--- src/rtl/ram_fifo_flex.sv ---
// RAM-backed single-clock FIFO with standard or fall-through read mode, fill level, programmable
// almost flags and sticky errors; pushes are dropped when full and pops are ignored when empty.
module ram_fifo_flex #(
  parameter int WIDTH     = 8,
  parameter int DEPTH     = 8,
  parameter bit FWFT      = 1'b0,
  parameter int AF_THRESH = 2**DEPTH - 2,
  parameter int AE_THRESH = 2
) (
  input  logic             clk,
  input  logic             res_n,
  input  logic             shift_in,
  input  logic [WIDTH-1:0] wdata,
  input  logic             shift_out,
  output logic [WIDTH-1:0] rdata,
  output logic             full,
  output logic             empty,
  output logic             almost_full,
  output logic             almost_empty,
  output logic [DEPTH:0]   level,
  output logic             overflow,
  output logic             underflow,
  input  logic             clr_err
);

  localparam logic [DEPTH:0] CAP    = {1'b1, {DEPTH{1'b0}}};
  localparam logic [DEPTH:0] AF_LVL = (DEPTH+1)'(AF_THRESH);
  localparam logic [DEPTH:0] AE_LVL = (DEPTH+1)'(AE_THRESH);

  logic [WIDTH-1:0] mem [2**DEPTH];

  logic [DEPTH-1:0] wr_ptr_q, wr_ptr_d;
  logic [DEPTH-1:0] rd_ptr_q, rd_ptr_d;
  logic [DEPTH:0]   level_q, level_d;
  logic [WIDTH-1:0] rdata_q, rdata_d;
  logic             ov_q, ov_d;
  logic             overflow_q, overflow_d;
  logic             underflow_q, underflow_d;

  logic             push_acc, pop_acc, load;
  logic [DEPTH:0]   ram_cnt;

  assign full         = (level_q == CAP);
  // In fall-through mode the output register, not the level, decides whether a word is poppable.
  assign empty        = FWFT ? !ov_q : (level_q == '0);
  assign almost_full  = (level_q >= AF_LVL);
  assign almost_empty = (level_q <= AE_LVL);
  assign level        = level_q;
  assign rdata        = rdata_q;
  assign overflow     = overflow_q;
  assign underflow    = underflow_q;

  always_comb begin
    push_acc = shift_in && !full;
    pop_acc  = shift_out && !empty;
    ram_cnt  = level_q - (DEPTH+1)'(ov_q);
    load     = FWFT ? ((!ov_q || pop_acc) && (ram_cnt != '0)) : pop_acc;

    wr_ptr_d = wr_ptr_q;
    rd_ptr_d = rd_ptr_q;
    rdata_d  = rdata_q;
    ov_d     = ov_q;

    if (push_acc) wr_ptr_d = wr_ptr_q + DEPTH'(1);

    // Only words written at an earlier edge are counted in ram_cnt, so the read never races a write.
    if (load) begin
      rdata_d  = mem[rd_ptr_q];
      rd_ptr_d = rd_ptr_q + DEPTH'(1);
      ov_d     = FWFT;
    end else if (pop_acc) begin
      ov_d = 1'b0;
    end

    level_d     = level_q + (DEPTH+1)'(push_acc) - (DEPTH+1)'(pop_acc);
    overflow_d  = (overflow_q && !clr_err) || (shift_in && full);
    underflow_d = (underflow_q && !clr_err) || (shift_out && empty);
  end

  always_ff @(posedge clk) begin
    if (push_acc) mem[wr_ptr_q] <= wdata;
  end

  always_ff @(posedge clk or negedge res_n) begin
    if (!res_n) begin
      wr_ptr_q    <= '0;
      rd_ptr_q    <= '0;
      level_q     <= '0;
      rdata_q     <= '0;
      ov_q        <= 1'b0;
      overflow_q  <= 1'b0;
      underflow_q <= 1'b0;
    end else begin
      wr_ptr_q    <= wr_ptr_d;
      rd_ptr_q    <= rd_ptr_d;
      level_q     <= level_d;
      rdata_q     <= rdata_d;
      ov_q        <= ov_d;
      overflow_q  <= overflow_d;
      underflow_q <= underflow_d;
    end
  end

endmodule

--- config.mk ---
export PLATFORM = ihp-sg13g2
export DESIGN_NAME = ram_fifo_flex
export DESIGN_NICKNAME = d
export VERILOG_FILES = /design/src/rtl/ram_fifo_flex.sv
export SDC_FILE = /design/constraint.sdc
export NUM_CORES = 2
export LEC_CHECK = 0
export ABC_AREA = 1
export ABC_CLOCK_PERIOD_IN_PS = 2050
export BUFFER_PORTS_ARGS = -buffer_cell sg13g2_buf_2
export CAP_MARGIN = 20
export CORE_MARGIN = 20
export CORE_UTILIZATION = 50
export CTS_BUF_LIST = sg13g2_buf_4 sg13g2_buf_8
export CTS_CLUSTER_DIAMETER = 200
export DETAILED_ROUTE_END_ITERATION = 8
export GPL_TIMING_DRIVEN = 0
export PLACE_DENSITY = 0.68
export SYNTH_ARGS = -nofsm -noshare
export SYNTH_HDL_FRONTEND = slang
export SYNTH_SLANG_ARGS = --single-unit
--- constraint.sdc ---
create_clock -name clk -period 2.05 [get_ports clk]
set_input_delay 0.3075 -clock clk [delete_from_list [all_inputs] [get_ports clk]]
set_output_delay 0.3075 -clock clk [all_outputs]
set_load 0.005 [all_outputs]
==> impl_metrics.ini <==
[drt]
dr_wl_metal4_microns = 207000
via_count = 116000
wire_per_inst_microns = 60.3
metal2_length_microns = 294000
drcViolationCount = 0
drt_iter0_markers = 19800
viasPerCell = 7.41
drt-total-wl_microns = 946000
route.metal3.wl_microns = 370000
ant_nets = 0
drtPass1Iterations = 9

[cells_and_area]
final_nets = 15600
fillCellCount = 17900
instances_no_fill = 15700
final_common_cell = nand2_1
syn2layout_area_growth_pct = 30.3
final_cell_mix = nand2_1, o21ai_1, dfrbpq_1
drive_gt1_frac = 0.159

[grt]
grt-busiest-layer = Metal2
overflow = 0
grt_pass1_wl_microns = 1150000
metal2_usage = 0.491
grt_max_degree = 17
antenna_found_initial = 61
grt_pass1_vias = 96000
metal3_usage = 0.419
grt_util_metal4 = 0.139
grt.total_usage = 0.270

[sta]
drv_fanout = 25
finalHoldViolCount = 0
period_share = 1.38
rsz0062_at_grt = true
max_freq_ghz = 0.353
setup_viol_count_final = 721
maxSlewViolCount = 0
setup_slack_ns = -0.780
slew_headroom = 0.671
period_minus_slack_ns = 2.83
worstMarginPinSlew_ns = 0.825
fin_skew_ns = 0.0389

[placed_design]
dp_hpwl_microns = 723000
gp_congestion = 0.672
placement.io_buffers = 35
dp_slack_ns = -2.66
dp_cells = 14700

[synthesis]
postSynthCellCount = 11700
yosys-mux-area-fraction = 0
ys_seq_area_frac = 0.546
synth.avg_cell_area_sq_um = 16.0
synthSimpleGateAreaFrac = 0.228
synth_area_sq_mm = 0.187
yosys_warnings = 1
ys_seq_elements = 2083
synth_comb_area_leader = simple AND/OR/NAND/NOR gates
synth_compound_area_frac = 0.135
synth-xor-area-share = 0.00171
ys_types = 28

[run_status]
status = finished with violations
violations = max-fanout violations, negative setup slack

[floorplanning]
n_tap_cell = 0
rows = 161
initial_core_util = 0.503
dieArea_sq_mm = 0.425
core_area_sq_mm = 0.372
die_h_microns = 652
io_pins = 36
dieWidth_microns = 652

[critical_path]
endpoint_kind = register
cp.required_ns = 2.48
cp_slowest_stage_delay_ns = 0.43
crit_fanout = 8
path_class = reg2reg
cp-start-kind = register
reg2reg_setup_slack_ns = -0.78
path_cells = buf_1, buf_1, buf_2, buf_2, buf_1, nand3_1, nand3_1, nand3_1, nand2_2, nand2_2, nand2_2
arrival_ns = 3.26
slowest_stage = buf_1

[clock_tree]
cts_tree = done
cts-htree-levels = 6
cts.sinks = 2083
clockBufferDepth = 4
clk_latency_ns = 0.58
cts_buffers = 342
cts_root_buf = buf_8
path_clk_slew_ns = 0.04

[power]
p_per_area_mw_per_mm2 = 740
leakage_nw = 9830
ir_worst_vdd_mv = 58.2

[run]
drv_cap = 0

[min_path]
min_path_type = in2reg
metal layers:
metal	part of all wire	up-vias
Metal1	-	46200
Metal2	0.31	52800
Metal3	0.39	13200
Metal4	0.22	4064
Metal5	0.078	-
sequential cells by signal, indices dropped and copies added, names as in the netlist:
signal	cells
level	9
mem	2048
overflow	1
rd_ptr_q	8
rdata	8
underflow	1
wr_ptr_q	8
worst max-delay path: cells and delay by family (launching register included):
family / cells / cell delay [ns]
simple gates: 6 / 1.19
buf+inv: 5 / 1.28
flops: 1 / 0.19
per-stage QoR:
stage / total power, mW / hold WS (ns) / instance area (sq um) / setup TNS (ns) / utilization
3_3_place_gp: 129 / 0.274 / 202000 / -239.38 / 0.544
2_1_floorplan: 95.7 / 0.265 / 202000 / 0 / -
3_5_place_dp: 137 / 0.278 / 209000 / -1144.77 / 0.562
6_report: 180 / 0.247 / 244000 / -47.48 / 0.656
5_1_grt: 178 / 0.144 / 244000 / -121.83 / 0.655
4_1_cts: 169 / 0.0182 / 226000 / -273.46 / 0.608
Yosys cell counts:
library cell / count / area, sq um
nor2b_1: 47 / 426
dfrbpq_1: 2083 / 102000
a21o_1: 2 / 25.4
buf_4: 428 / 6210
buf_1: 366 / 2660
buf_16: 4 / 181
nand2_2: 16 / 174
nor3_2: 3 / 49.0
a22oi_1: 30 / 325
and2_1: 4 / 36.3
xor2_1: 6 / 87.1
buf_2: 280 / 2540
nand3b_1: 9 / 114
nor2_1: 113 / 820
a21oi_1: 623 / 5650
o21ai_1: 2110 / 19100
nand2b_1: 764 / 6930
nand3_1: 1306 / 11800
nor4_1: 1 / 10.9
nor2_2: 8 / 87.1
inv_2: 1 / 7.26
buf_8: 167 / 3940
xnor2_1: 16 / 232
inv_1: 243 / 1320
a21oi_2: 1 / 14.5
tiehi: 1 / 7.26
nor3_1: 16 / 145
nand2_1: 3032 / 22000
layout make-up:
| cell class | instances | area, sq um | area share |
|---|---|---|---|
| flip-flops and latches | 2083 | 102000 | 0.419 |
| clock inverters | 1 | 10.9 | 0.0000447 |
| multi-input cells | 8107 | 69300 | 0.284 |
| inverters | 244 | 1400 | 0.00575 |
| clock buffers | 357 | 8420 | 0.0345 |
| tie cells | 2048 | 14900 | 0.0610 |
| plain buffers | 1195 | 20900 | 0.0857 |
| repair buffers | 1557 | 26400 | 0.108 |
| diodes | 97 | 528 | 0.00217 |
report_power, final:
part / switching, mW / internal (mW)
registers: 4.12 / 69.5
logic: 58.2 / 24.0
clock network: 11.7 / 12.9
total: 74.0 / 106
path summary, 6_finish.rpt:
check | start | end | cells past startpoint
worst max register to register | rd_ptr_q[4]$_DFFE_PN0P_ | rdata[4]$_DFFE_PN0P_ | 11
worst min register to register | mem[161][2]$_DFFE_PP_ | mem[161][2]$_DFFE_PP_ | 2
worst max-delay path | rd_ptr_q[4]$_DFFE_PN0P_ | rdata[4]$_DFFE_PN0P_ | 11
worst min-delay path | wdata[6] | mem[117][6]$_DFFE_PP_ | 4
min in group asynchronous | res_n | wr_ptr_q[3]$_DFFE_PN0P_ | 2
max in group asynchronous | res_n | rd_ptr_q[6]$_DFFE_PN0P_ | 5
logic make-up (layout without fill, tap and decap cells):
family / Yosys count / in the layout
buf+inv: 1489 / 3354
flops: 2083 / 2083
simple gates: 5319 / 5319
other cells: 1 / 2145
compound gates: 2766 / 2766
xor+xnor: 22 / 22
what timing repair did:
action                                  4_1_cts  5_1_grt
endpoints found under the setup margin     2070     1895
pin swaps                                   185      172
hold buffers                                  4        1
setup buffers                                64      568
hold endpoints to repair                      4        2
resized for setup                          1348     1687
No activity file was read; power rests on OpenSTA's default activity.
